$ cat config.mk
export PLATFORM = ihp-sg13g2
export DESIGN_NAME = output_port_arbiter
export DESIGN_NICKNAME = d
export VERILOG_FILES = /design/src/rtl/output_port_arbiter.sv
export SDC_FILE = /design/constraint.sdc
export NUM_CORES = 1
export LEC_CHECK = 0
export ABC_AREA = 1
export BUFFER_PORTS_ARGS = -buffer_cell sg13g2_buf_2
export CAP_MARGIN = 0
export CORE_ASPECT_RATIO = 1.75
export CORE_MARGIN = 20
export CORE_UTILIZATION = 48
export DETAILED_ROUTE_END_ITERATION = 10
export PLACE_DENSITY = 0.88
export RECOVER_POWER = 100
export SLEW_MARGIN = 20
export SYNTH_ARGS = -nofsm -noshare
export SYNTH_HDL_FRONTEND = slang
export SYNTH_SLANG_ARGS = --single-unit
$ cat constraint.sdc
create_clock -name clk -period 2.3 [get_ports clk]
set_input_delay 0.46 -clock clk [delete_from_list [all_inputs] [get_ports clk]]
set_output_delay 0.46 -clock clk [all_outputs]
set_load 0.02 [all_outputs]
$ cat src/rtl/output_port_arbiter.sv
// Round-robin scheduler for one output direction; winning flit is registered onto out one cycle after grant.
// Backpressure: grants stop while the downstream credit count is zero, and no request is popped during rst.
module output_port_arbiter #(
  parameter int                   M_IN      = 6,
  parameter int                   FLIT_SIZE = 82,
  parameter int                   ROUTE_LEN = 3,
  parameter logic [ROUTE_LEN-1:0] PORT_DIR  = ROUTE_LEN'(1),
  parameter int                   CREDITS   = 5,
  parameter int                   CREDIT_W  = 3
) (
  input  logic                        clk,
  input  logic                        rst,
  input  logic [M_IN*FLIT_SIZE-1:0]   in,
  input  logic [M_IN*ROUTE_LEN-1:0]   route_in,
  input  logic [M_IN-1:0]             in_valid,
  output logic [M_IN-1:0]             in_avail,
  input  logic                        credit_in,
  output logic                        out_valid,
  output logic [FLIT_SIZE-1:0]        out,
  output logic [CREDIT_W-1:0]         credits,
  output logic                        credit_err
);

  localparam int PTR_W = (M_IN > 1) ? $clog2(M_IN) : 1;
  localparam logic [CREDIT_W-1:0] CREDIT_FULL = CREDIT_W'(CREDITS);

  logic [FLIT_SIZE-1:0] flits [M_IN];
  logic [M_IN-1:0]      req;
  logic [PTR_W-1:0]     ptr;
  logic [PTR_W-1:0]     win;
  logic [PTR_W-1:0]     next_ptr;
  logic                 found;
  logic                 grant;
  int                   idx;

  always_comb begin
    for (int i = 0; i < M_IN; i++) begin
      flits[i] = in[i*FLIT_SIZE +: FLIT_SIZE];
      req[i]   = in_valid[i] && (route_in[i*ROUTE_LEN +: ROUTE_LEN] == PORT_DIR);
    end
  end

  // First requester at or after ptr, wrapping modulo M_IN.
  always_comb begin
    win   = '0;
    found = 1'b0;
    idx   = 0;
    for (int k = 0; k < M_IN; k++) begin
      idx = (int'(ptr) + k) % M_IN;
      if (!found && req[idx]) begin
        found = 1'b1;
        win   = PTR_W'(idx);
      end
    end
  end

  assign grant    = found && (credits != '0) && !rst;
  assign next_ptr = (win == PTR_W'(M_IN - 1)) ? '0 : win + PTR_W'(1);

  always_comb begin
    in_avail = '0;
    if (grant) in_avail[win] = 1'b1;
  end

  always_ff @(posedge clk) begin
    if (rst) begin
      out_valid  <= 1'b0;
      out        <= '0;
      credits    <= CREDIT_FULL;
      ptr        <= '0;
      credit_err <= 1'b0;
    end else begin
      out_valid <= grant;
      if (grant) begin
        out <= flits[win];
        ptr <= next_ptr;
      end
      // A grant and a returned credit in the same cycle cancel out.
      if (grant && !credit_in) begin
        credits <= credits - CREDIT_W'(1);
      end else if (credit_in && !grant) begin
        if (credits == CREDIT_FULL) credit_err <= 1'b1;
        else                        credits    <= credits + CREDIT_W'(1);
      end
    end
  end

endmodule

### After elaboration in Yosys (flattened, before gate mapping)

Cells that the tools add are included.

| storage, ports and cells | value |
|---|---|
| register bits | 90 |
| bits of input ports | 519 |
| output and inout port bits | 93 |

| cells by class | value |
|---|---|
| add/sub/neg operators | 8 |
| divide/modulo/power cells | 6 |
| $lt $le $gt $ge | 9 |
| eq/ne operators | 9 |
| mux-type cells | 40 |
| bitwise logic cells | 2 |
| reduce and logical (&&, ||, !) cells | 28 |

Operators with widths:

| cell | number |
|---|---|
| $bmux W82 S3 | 1 |
| $lt A32 B5 Y1 const B | 6 |
| $mux W82 | 2 |
| $mod A32 B4 Y32 const B | 5 |
| $mod A4 B4 Y32 const B | 1 |
| $mux W3 | 10 |
| $mux W1 | 19 |
| $bmux W1 S3 | 6 |
| $eq A3 B1 Y1 const B | 6 |
| $logic_and A1 B1 Y1 | 16 |
| $add A3 B2 Y4 const B | 2 |
| $add A3 B3 Y4 const B | 2 |
| $logic_not A1 Y1 | 8 |
| $add A3 B1 Y3 const B | 2 |
| $eq A3 B3 Y1 const B | 2 |
| $mux W6 | 1 |
| $add A3 B1 Y4 const B | 1 |
| $ge A4 B4 Y1 const B | 1 |
| $lt A3 B4 Y1 const B | 1 |
| $not A3 Y4 | 1 |
| $demux W1 S3 | 1 |
| $ge A3 B1 Y1 const B | 1 |
| $reduce_and A3 Y1 | 1 |
| $reduce_bool A3 Y1 | 1 |
| 5 further kinds | 5 |

### Depth between registers and ports, before layout

Gate-level depths: netlist of run 1.

| depth | value |
|---|---|
| depth after elaboration | 27 |
| depth in mapped cells | 24 |
| gate-level depth less buffers | 20 |

### Worst setup path before layout of run 1

Ideal clock, no wire load.

| path | value |
|---|---|
| kind | in2out |
| start | in in_valid[3] |
| end | out in_avail[5] |
| arrival | 1865 ps |
| required time | 1840 ps |
| slack | -25 ps |
| cell stages on the path | 17 |
| path buffers | 4 |
| path through | nand2_1 -> inv_1 -> nand3_1 -> nand2_1 -> nand2_1 -> nand2_2 -> nor2_2 -> inv_4 -> nor3_2 -> nand4_1 -> nand2_1 -> nand2b_2 -> buf_8 -> buf_8 -> buf_16 -> buf_8 -> nor3_1 |

| between the ends | value |
|---|---|
| longest elaborated chain between the ends | 25 |

RTL lines:

| item | RTL line | text |
|---|---|---|
| start, declared | 15 | `input logic [M_IN-1:0] in_valid,` |
| $logic_and A1 B1 Y1 * | 39 | `req[i] = in_valid[i] && (route_in[i*ROUTE_LEN +: ROUTE_LEN] == PORT_DIR);` |
| $bmux W1 S3 | 50 | `if (!found && req[idx]) begin` |
| $mux W1 (not written as such) (2 in a row) | 50 |  |
| $mux W1 | 50 |  |
| $logic_not A1 Y1 | 50 |  |
| $logic_and A1 B1 Y1 | 50 |  |
| $mux W1 | 50 |  |
| $logic_not A1 Y1 | 50 |  |
| [... 8 more ...] | -- |  |
| $logic_not A1 Y1 | 50 |  |
| $logic_and A1 B1 Y1 | 50 |  |
| $mux W3 | 50 |  |
| $lt A3 B4 Y1 (not written as such) or $ge A3 B1 Y1 (tied branches) | 62 | `if (grant) in_avail[win] = 1'b1;` |
| $logic_and A1 B1 Y1 (not written as such) | 62 |  |
| $mux W1 (not written as such) | 62 |  |
| $demux W1 S3 | 62 |  |
| $mux W6 * | 62 |  |
| end, declared | 16 | `output logic [M_IN-1:0] in_avail,` |

Every way passes the cells marked *; elsewhere a longest branch is shown, timed or not. The select of a mux whose other input is x is not followed.

### Worst setup path after layout of run 1

| path | value |
|---|---|
| start | reg ptr[0] |
| end | out in_avail[3] |

| between the ends | value |
|---|---|
| longest elaborated chain between the ends | 25 |

RTL lines:

| item | RTL line | text |
|---|---|---|
| start, declared | 29 | `logic [PTR_W-1:0] ptr;` |
| start signal, assigned | 76 | `ptr <= next_ptr;` |
| branches (longest 24 deep; another with $mod A32 B4 Y32) | -- |  |
| $mux W6 * | 62 |  |

Every way passes the cells marked *. The select of a mux whose other input is x is not followed.

==> metrics.txt, run 1 <==
multi-input gate area in the final layout 0.0103 mm^2; initial antenna violation count 0; largest net degree at the start of global routing 17; Cell Chain, Critical Path nor2_2 > nor2_2 > a21oi_2 > inv_2 > nand2b_1 > nand3_1 > nor4_1 > nor2_1 > nand2_2 > nand2b_2 > buf_8 > nor3_2 > buf_8; most common cell after layout, fill and taps aside buf_2; largest cells by area after synthesis dfrbpq_1 (25%), nand2_1 (19%), a21oi_1 (18%), nand3_1 (9.6%), buf_8 (5.0%); failing checks max-fanout violations, negative setup slack; CTS tree built; Max Slew Vio Count 0; Layout fillers 1,797; min-delay worst type reg2reg; CTS sink count 90; share of layout cells above drive strength 1 30.3%; Worst path slowest cell dfrbpq_2; Final ANT Viol Nets 0; r2r worst-path depth 19; Global Route Metal4 Usage 1.63%; Ports 612; TritonCTS buffer count 17; max-fanout violation count 1; Design Area, Final 0.0253 mm^2; HP Start credit_err; worst setup path endpoint in_avail[3]; Worst Skew 4.98 ps; RSZ-0062 raised after global routing true; Reg-to-Reg Start ptr[0]; Reg2Reg Capture Point out[42]; Metal3 Usage GRT 23.3%; Total Routing Usage GR 15.2%; Syn. warnings 1; Clock Pin Slew Worst Setup and Hold Paths 30 ps; # Taps 0; count of final setup violators 9; Die W 184 um; synthesized area per cell 11.3 um^2; Synth cell types 28; Cells after Synth 1,542; H-tree lvl count 4; slew margin rel. 91.3%; final worst setup slack -158 ps; Vias per Instance 5.73; Metal2 Track Usage GR 37.5%; Worst Tran Pin Value 219 ps; most frequent cells in the layout buf_2 (584), nand2_1 (438), a21oi_1 (336); nature of the critical path endpoint output port; worst path required time 1840 ps; IO Port Bufs 611; Worst setup SP type flip-flop; Final Cycle Share 107%; initial drt markers 1,232; # DRC 0; Hold Vio Cnt, Final 0; wire length of the first global-routing pass 91,900 um; placed cell area 0.0240 mm^2; crit-path max cell delay 240 ps; Core Region 0.0353 mm^2; via count 13,856; Starting Density 49.4%; DPL Wire Length 53,400 um; Clock Tree Root buf_8; latest clock arrival within the worst-skew pair 300 ps; CP Max Fanout 6; Area Growth Syn to Fin 45.1%; largest area contributor in the netlist dfrbpq_1; Crit Path Class reg2out; Max Root-Sink Buffers 2; Max-Cap Viols 0; status finished with violations; grt peak-use layer Metal2; Die Height 292 um; Seq/Total Area, Yosys 25.3%; die area 0.0537 mm^2; FF+latch count, synth 90; synthesized area 0.0174 mm^2; drt total wl 64,600 um; top cell type's share of synthesized area 25.3%; drt first pass iters 5; nets 2,933; drt wl/cell 26.7 um; FF-to-FF setup slack -70 ps; pre-CTS WS -259 ps; FMAX 407 MHz; post-layout min period 2460 ps; Placer Congestion 0.666; register area 0.00441 mm^2; worst setup path startpoint ptr[0]; Worst Path Arrival 2000 ps; # diodes 0; vias in the first global route 12,958; Rows 65; total gr overflow 0
## Yosys cell counts
| library cell | n |
|---|---|
| nand2_1 | 453 |
| a21oi_1 | 338 |
| nand3_1 | 184 |
| inv_1 | 104 |
| dfrbpq_1 | 90 |
| o21ai_1 | 87 |
| nor2b_1 | 83 |
| buf_8 | 37 |
| buf_4 | 32 |
| buf_2 | 30 |
| buf_1 | 25 |
| nor2_1 | 23 |
| buf_16 | 9 |
| nand2_2 | 7 |
| nor2_2 | 6 |
| nand2b_1 | 5 |
| inv_2 | 4 |
| nand4_1 | 4 |
| nor2b_2 | 4 |
| nor3_1 | 4 |
| a21oi_2 | 3 |
| nor3_2 | 3 |
| inv_4 | 2 |
| a221oi_1 | 1 |
| a22oi_1 | 1 |
| nand2b_2 | 1 |
| nor4_1 | 1 |
| tiehi | 1 |
## metal layers
layer,vias to the layer above,wire length (um)
Metal5,-,0
Metal4,0,6120
Metal3,799,28300
Metal2,6264,30200
Metal1,6793,-
## per-stage QoR
step	std cells	utilization, %	hold WS [ps]	TNS, ps
6_report	2418	71.7	298	-731
2_1_floorplan	1631	-	334	0
4_1_cts	2402	71.1	304	-26.0
3_3_place_gp	2352	68.0	286	-2190
5_1_grt	2418	71.7	315	-8330
3_5_place_dp	2353	68.0	295	-9190
## what timing repair did
| item | CTS | global route |
|---|---|---|
| resized for setup | 24 | 57 |
| pin swaps | 18 | 24 |
| setup buffers | 27 | 19 |
| hold buffers | 0 | 0 |
| setup endpoints to repair | 12 | 88 |
## how the worst min path moves through the flow
stage,end,cells after the start
2_1_floorplan,credit_err,2
3_3_place_gp,credit_err,2
3_5_place_dp,out[28],2
4_1_cts,out[28],2
5_1_grt,out[22],2
6_report,credit_err,2
## critical path: cells and delay by family, from the launching register on
family / cells / cell delay, ps
compound gates: 1 / 110
buf+inv: 3 / 300
flops: 1 / 240
simple gates: 9 / 1040
## state kept, by name, indices dropped and copies added (netlist names)
register,count
credit_err,1
credits,3
out,82
out_valid,1
ptr,3
## cell families after synthesis
logic type	Yosys count	synth area share, %
simple gates	778	36.0
compound gates	430	22.5
buf+inv	243	16.2
flops	90	25.3
other cells	1	0.0416
## cell type report
cell class / instances / share of cell area, %
inverter: 110 / 2.47
tie: 90 / 2.58
clock inverter: 6 / 0.129
sequential: 90 / 17.5
multi-input combinational: 1208 / 40.7
clock buffer: 17 / 2.96
timing repair buffer: 897 / 33.7
Power of run 1 is left out: the tool's default activity adds up to more than one toggle a clock period on the data nets, which glitch-free logic cannot reach.
==> run 2, diff against run 1 <==
--- a/config.mk
+++ b/config.mk
@@ -5,12 +5,11 @@
 export SDC_FILE = /design/constraint.sdc
 export NUM_CORES = 1
 export LEC_CHECK = 0
-export ABC_AREA = 1
 export BUFFER_PORTS_ARGS = -buffer_cell sg13g2_buf_2
 export CAP_MARGIN = 0
 export CORE_ASPECT_RATIO = 1.75
 export CORE_MARGIN = 20
-export CORE_UTILIZATION = 48
+export CORE_UTILIZATION = 46
 export DETAILED_ROUTE_END_ITERATION = 10
 export PLACE_DENSITY = 0.88
 export RECOVER_POWER = 100
==> run 2 against run 1 <==
Effect of this change: the run still ends with max-fanout violations, negative setup slack unresolved; wire length up 4.7%; die area down 7.7%; design area down 4.5%; sequential share of layout area up 0.81 points; critical path type is now in2reg.
==> metrics.txt, run 2 <==
TritonCTS buffer count 17; latest clock arrival within the worst-skew pair 310 ps; Largest Register out; count of final setup violators 91; synthesized area per cell 16.0 um^2; wire length of the first global-routing pass 87,900 um; grt peak-use layer Metal2; setup_tns -18,110 ps; Cells after Synth 944; Area Growth Syn to Fin 59.4%; Metal3 Usage GRT 23.4%; Core Region 0.0321 mm^2; RSZ-0062 raised after global routing true; Top Registers out (82), credits (3), ptr (3); Crit Path Class in2reg; nature of the critical path endpoint flip-flop; # Taps 0; min-delay worst type reg2reg; Worst path slowest cell nand4_1; clock network fraction of design power 12.5%; Switch Pwr 4850 uW; Die W 177 um; Syn. warnings 1; compound-cell area share of the yosys netlist 10.0%; FF-to-FF setup slack -310 ps; Worst Tran Pin Value 273 ps; FMAX 363 MHz; Clock Pin Slew Worst Setup and Hold Paths 30 ps; Internal Power 7820 uW; die area 0.0496 mm^2; Final ANT Viol Nets 0; Synth Flop Type dfrbpq_1; Max-Cap Viols 0; CTS tree built; VDD IR-drop max 14,000 uV; largest area contributor in the netlist dfrbpq_1; Max Slew Vio Count 0; initial drt markers 1,234; Clock Tree Root buf_8; Starting Density 47.2%; Seq/Total Area, Yosys 29.1%; share of layout cells above drive strength 1 39.9%; top-count cell post-synth nand3_1; Worst Skew 10.0 ps; FF+latch count, synth 90; drt first pass iters 5; most used cell, CP buf_16; Placer Congestion 0.636; synthesized area 0.0151 mm^2; max reg flops 82; vias in the first global route 11,066; switch share 38.3%; H-tree lvl count 4; Total Routing Usage GR 16.4%; final worst setup slack -456 ps; total chip power 12,700 uW; slew margin rel. 89.1%; Hold Vio Cnt, Final 0; post-layout min period 2760 ps; multiplexer share of the synthesized area 22.1%; status finished with violations; Worst setup SP type input port; via count 12,109; most common cell after layout, fill and taps aside buf_2; Worst Path Arrival 2860 ps; static leakage 0.758 uW; # DRC 0; Post-synth top cells nand3_1 (173), mux2_1 (170), nand2_1 (94); Power Density 525 mW/mm^2; Die Height 280 um; CP Max Fanout 8; drt wl/cell 37.1 um; Final Cycle Share 120%; failing checks max-fanout violations, negative setup slack; Synth cell types 40; Global Route Metal4 Usage 2.62%; IO Port Bufs 611; most frequent cells in the layout buf_2 (553), buf_1 (205), nand3_1 (173); crit-path max cell delay 250 ps; nets 2,339; Ports 612; # diodes 0; Hold Buf Count CTS 0; Rows 62; largest cells by area after synthesis dfrbpq_1 (29%), mux2_1 (20%), nand3_1 (10%), a22oi_1 (6.4%), nand4_1 (6.1%); Vias per Instance 6.64; max-fanout violation count 1; drt total wl 67,600 um; Flop pwr share 25.4%; Comb power frac 62.1%; Max Root-Sink Buffers 2; largest net degree at the start of global routing 17; top cell type's share of synthesized area 29.1%; Cell Chain, Critical Path buf_16 > nor2_2 > nand3_1 > buf_4 > buf_8 > mux4_1 > o21ai_1 > nor2_2 > and2_1 > a221oi_1 > buf_4 > buf_8 > buf_8 > buf_16 > buf_16 > buf_16 > buf_16 > mux2_1 > nand2_2 > nand4_1; largest family of logic cells by synthesized area simple AND/OR/NAND/NOR gates; CTS sink count 90; total gr overflow 0; DPL Wire Length 53,200 um; worst path required time 2400 ps; initial antenna violation count 0; Metal2 Track Usage GR 42.1%; simple-gate share of the synthesized area 25.7%; XOR/XNOR Fraction of Synth Area 0.0959%
==> run 2: cell count changes after synthesis, moves of 8 or more <==
cell	previous run	this run
nand2_1	453	94
mux2_1	0	170
nand4_1	4	85
buf_4	32	23
buf_8	37	25
a21oi_1	338	15
nor2b_1	83	2
a22oi_1	1	90
o21ai_1	87	16
inv_1	104	5
and3_1	0	8
nand3_1	184	173
buf_1	25	10
==> run 2: logic make-up after synthesis <==
kind of cell / after synthesis
AOI/OAI and AO/OA: 140
xor gates and xnor gates: 1
DFF: 90
buffers and inverters: 110
and+or+nand+nor: 425
other: 1
muxes: 177
==> run 2: through the flow <==
step	utilization (%)	area (um^2)	instances	worst slack [ps]	hold slack [ps]
after floorplan	-	15800	1033	39.2	322
after global placement	69.1	22100	1765	-110	275
after detailed placement	69.1	22200	1766	-285	286
after CTS	72.6	23300	1804	-123	295
after global routing	75.3	24100	1824	-471	319
final	75.3	24100	1824	-456	293
==> run 2: power by group through the flow <==
stage                     logic [uW]  clock network [uW]  registers [uW]
final                           7870                1590            3220
after global routing            8280                1650            3250
after CTS                       6940                1590            3210
after detailed placement        6720                   0            3220
after global placement          6540                   0            3210
after floorplan                 3980                   0            3420
==> run 2: final timing paths <==
path / from / end / cells after the start
max reg2reg: ptr[1] / out[39] / 17
max: route_in[14] / out[39] / 20
min reg2reg: credit_err / credit_err / 2
min: credit_err / credit_err / 2
==> run 2: what timing repair did <==
item,CTS,global route
setup buffers,28,28
gates resized for setup,34,96
pin swaps,13,72
setup endpoints to repair,49,90
cloned,0,0
==> run 2: per-layer routing <==
metal	vias up	routed length (um)
Metal5	-	50
Metal3	1153	27100
Metal1	5313	-
Metal4	24	8910
Metal2	5619	31600
==> run 2: critical path: cells and delay by family <==
| kind | cells | cell delay [ps] |
|---|---|---|
| AOI/OAI and AO/OA | 2 | 390 |
| buffers and inverters | 10 | 900 |
| and+or+nand+nor | 6 | 710 |
| muxes | 2 | 390 |
==> run 2: area by class of cell <==
cell class                      instances  area, um^2
Multi-Input combinational cell        743        8850
Clock buffer                           17         749
Timing Repair Buffer                  870        9370
Fill cell                            1276        7910
Clock inverter                          6        32.7
Tie cell                               90         653
Sequential cell                        90        4410
Inverter                                8        76.2
Power figures use the tool's default switching activity.
==> run 3, diff against run 2 <==
--- a/config.mk
+++ b/config.mk
@@ -9,9 +9,9 @@
 export CAP_MARGIN = 0
 export CORE_ASPECT_RATIO = 1.75
 export CORE_MARGIN = 20
-export CORE_UTILIZATION = 46
+export CORE_UTILIZATION = 40
 export DETAILED_ROUTE_END_ITERATION = 10
-export PLACE_DENSITY = 0.88
+export PLACE_DENSITY = 0.79
 export RECOVER_POWER = 100
 export SLEW_MARGIN = 20
 export SYNTH_ARGS = -nofsm -noshare
==> run 3 against run 2 <==
Effect of this change: the run still ends with max-fanout violations, negative setup slack unresolved; first-iteration DRC count decreased by 15%; combinational power decreased by 7.5%; clock skew decreased by 2.2 ps; cell count increased by 0.77%; largest power group unchanged; clock power about the same.
==> metrics.txt, run 3 (synthesized netlist as in run 2, its figures left out) <==
status finished with violations; failing checks max-fanout violations, negative setup slack; Clock Pin Slew Worst Setup and Hold Paths 30 ps; HP Start credit_err; Final ANT Viol Nets 0; # Taps 0; static leakage 1.05 uW; # DRC 0; total gr overflow 0; RSZ-0062 raised after global routing true; TritonCTS buffer count 17; vias in the first global route 10,933; CTS sink count 90; final worst setup slack -156 ps; slew margin rel. 92.0%; multi-input gate area in the final layout 0.00884 mm^2; Layout fillers 1,939; Rows 67; min-delay worst type reg2reg; die area 0.0556 mm^2; CP Max Fanout 5; Metal4 wire len 5300 um; Worst Path Arrival 2000 ps; nature of the critical path endpoint output port; drt total wl 61,600 um; Top Registers out (82), credits (3), ptr (3); Starting Density 40.7%; hold depth 2; cell family with most CP delay simple AND/OR/NAND/NOR gates; FF-to-FF setup slack 40 ps; Metal3 WL post-DR 25,500 um; placed cells 1,781; Max Slew Vio Count 0; Die W 187 um; H-tree lvl count 4; r2r worst-path depth 15; Clock Tree Root buf_8; nets 2,353; Area Growth Syn to Fin 56.1%; Worst Tran Pin Value 200 ps; FMAX 407 MHz; count of final setup violators 16; max reg flops 82; largest net degree at the start of global routing 17; Max Root-Sink Buffers 2; latest clock arrival within the worst-skew pair 300 ps; Cell Chain, Critical Path buf_16 > nor2_2 > nand3_1 > a22oi_1 > a21o_1 > a22oi_1 > buf_2 > a21oi_2 > nand4_1 > nand2_2 > nand2_2 > nor2b_1 > buf_2; register area 0.00441 mm^2; share of layout cells above drive strength 1 38.9%; initial drt markers 1,046; initial antenna violation count 0; wire length of the first global-routing pass 86,100 um; Hold Path Sink credit_err; Reg2Reg Capture Point out[10]; VDD IR-drop max 20,900 uV; Worst Path Buf+Inv 3; Reg-to-Reg Start ptr[1]; DPL Wire Length 52,200 um; DRT Metal2 WL 30,900 um; Placer Congestion 0.645; Power Density 510 mW/mm^2; max-fanout violation count 1; Total Routing Usage GR 14.1%; Final Cycle Share 107%; Comb power frac 60.4%; Worst path slowest cell a22oi_1; Hold Vio Cnt, Final 0; CTS tree built; Largest Register out; most common cell after layout, fill and taps aside buf_2; fin util 63.6%; Flop pwr share 26.5%; via count 11,268; drt wl/cell 33.5 um; Crit Path Class in2out; Worst Skew 7.80 ps; IO Port Bufs 611; # diodes 0; Switch Pwr 4580 uW; crit-path max cell delay 200 ps; switch share 38.0%; Max-Cap Viols 0; most frequent cells in the layout buf_2 (570), buf_1 (227), nand3_1 (173); Internal Power 7480 uW; Hold Buf Count CTS 0; setup_tns -1020 ps; worst path required time 1840 ps; Vias per Instance 6.13; drt first pass iters 5; post-layout min period 2460 ps; clock network fraction of design power 13.1%; Die Height 297 um; Ports 612; fin cells 1,838; Core Region 0.0372 mm^2; Worst setup SP type input port
## run 3: cell types whose count changed in the layout (fill, tap and decap cells not counted), sizes merged
cell / before / now
buf: 887 / 901
## run 3: routing by layer
metal / global-route usage [%] / vias to the layer above / part of all wire [%]
Metal3: 20.6 / 733 / 41
Metal2: 35.9 / 5190 / 50
Metal5: 0 / - / 0.0032
Metal4: 1.38 / 2 / 8.6
Metal1: - / 5343 / -
## run 3: cell type report
cell class,instances,share of cell area (%)
clock inverters,6,0.138
tie cells,90,2.76
clock buffers,17,3.17
inverters,8,0.315
repair buffers,884,37.6
multi-input cells,743,37.4
flip-flops and latches,90,18.7
## run 3: how the worst max path moves through the flow
stage / slack [ps] / to / from / cells past startpoint
2_1_floorplan: 40 / in_avail[0] / in_valid[2] / 13
3_3_place_gp: -290 / out[10] / route_in[13] / 15
3_5_place_dp: -370 / out[0] / route_in[16] / 15
4_1_cts: -110 / in_avail[3] / route_in[16] / 13
5_1_grt: -240 / in_avail[1] / route_in[14] / 13
6_report: -160 / in_avail[4] / route_in[14] / 13
## run 3: worst min-delay path: cells and delay by family, from the launching register on
kind / cells / cell delay, ps
AND/OR/NAND/NOR: 1 / 30
flip-flops: 1 / 180
AO/OA/AOI/OAI: 1 / 50
## run 3: per-stage QoR
stage	hold WS (ps)	area [um^2]	total power (uW)	worst slack (ps)
after floorplan	322	15800	7400	39.2
after global placement	279	22200	9790	-289
after detailed placement	283	22200	9910	-373
after CTS	296	23300	11700	-108
after global routing	308	23600	12700	-243
final	288	23600	12100	-156
## run 3: power groups by stage
| stage | sequential, uW | clock, uW | combinational [uW] |
|---|---|---|---|
| 3_5_place_dp | 3220 | 0 | 6690 |
| 4_1_cts | 3200 | 1610 | 6900 |
| 3_3_place_gp | 3200 | 0 | 6580 |
| 5_1_grt | 3230 | 1670 | 7790 |
| 6_report | 3200 | 1580 | 7280 |
| 2_1_floorplan | 3420 | 0 | 3980 |
## run 3: timing repair
action                                  CTS  global route
pin swaps                                11            41
setup buffers                            21            18
resized for setup                        25            58
endpoints found under the setup margin   29            88
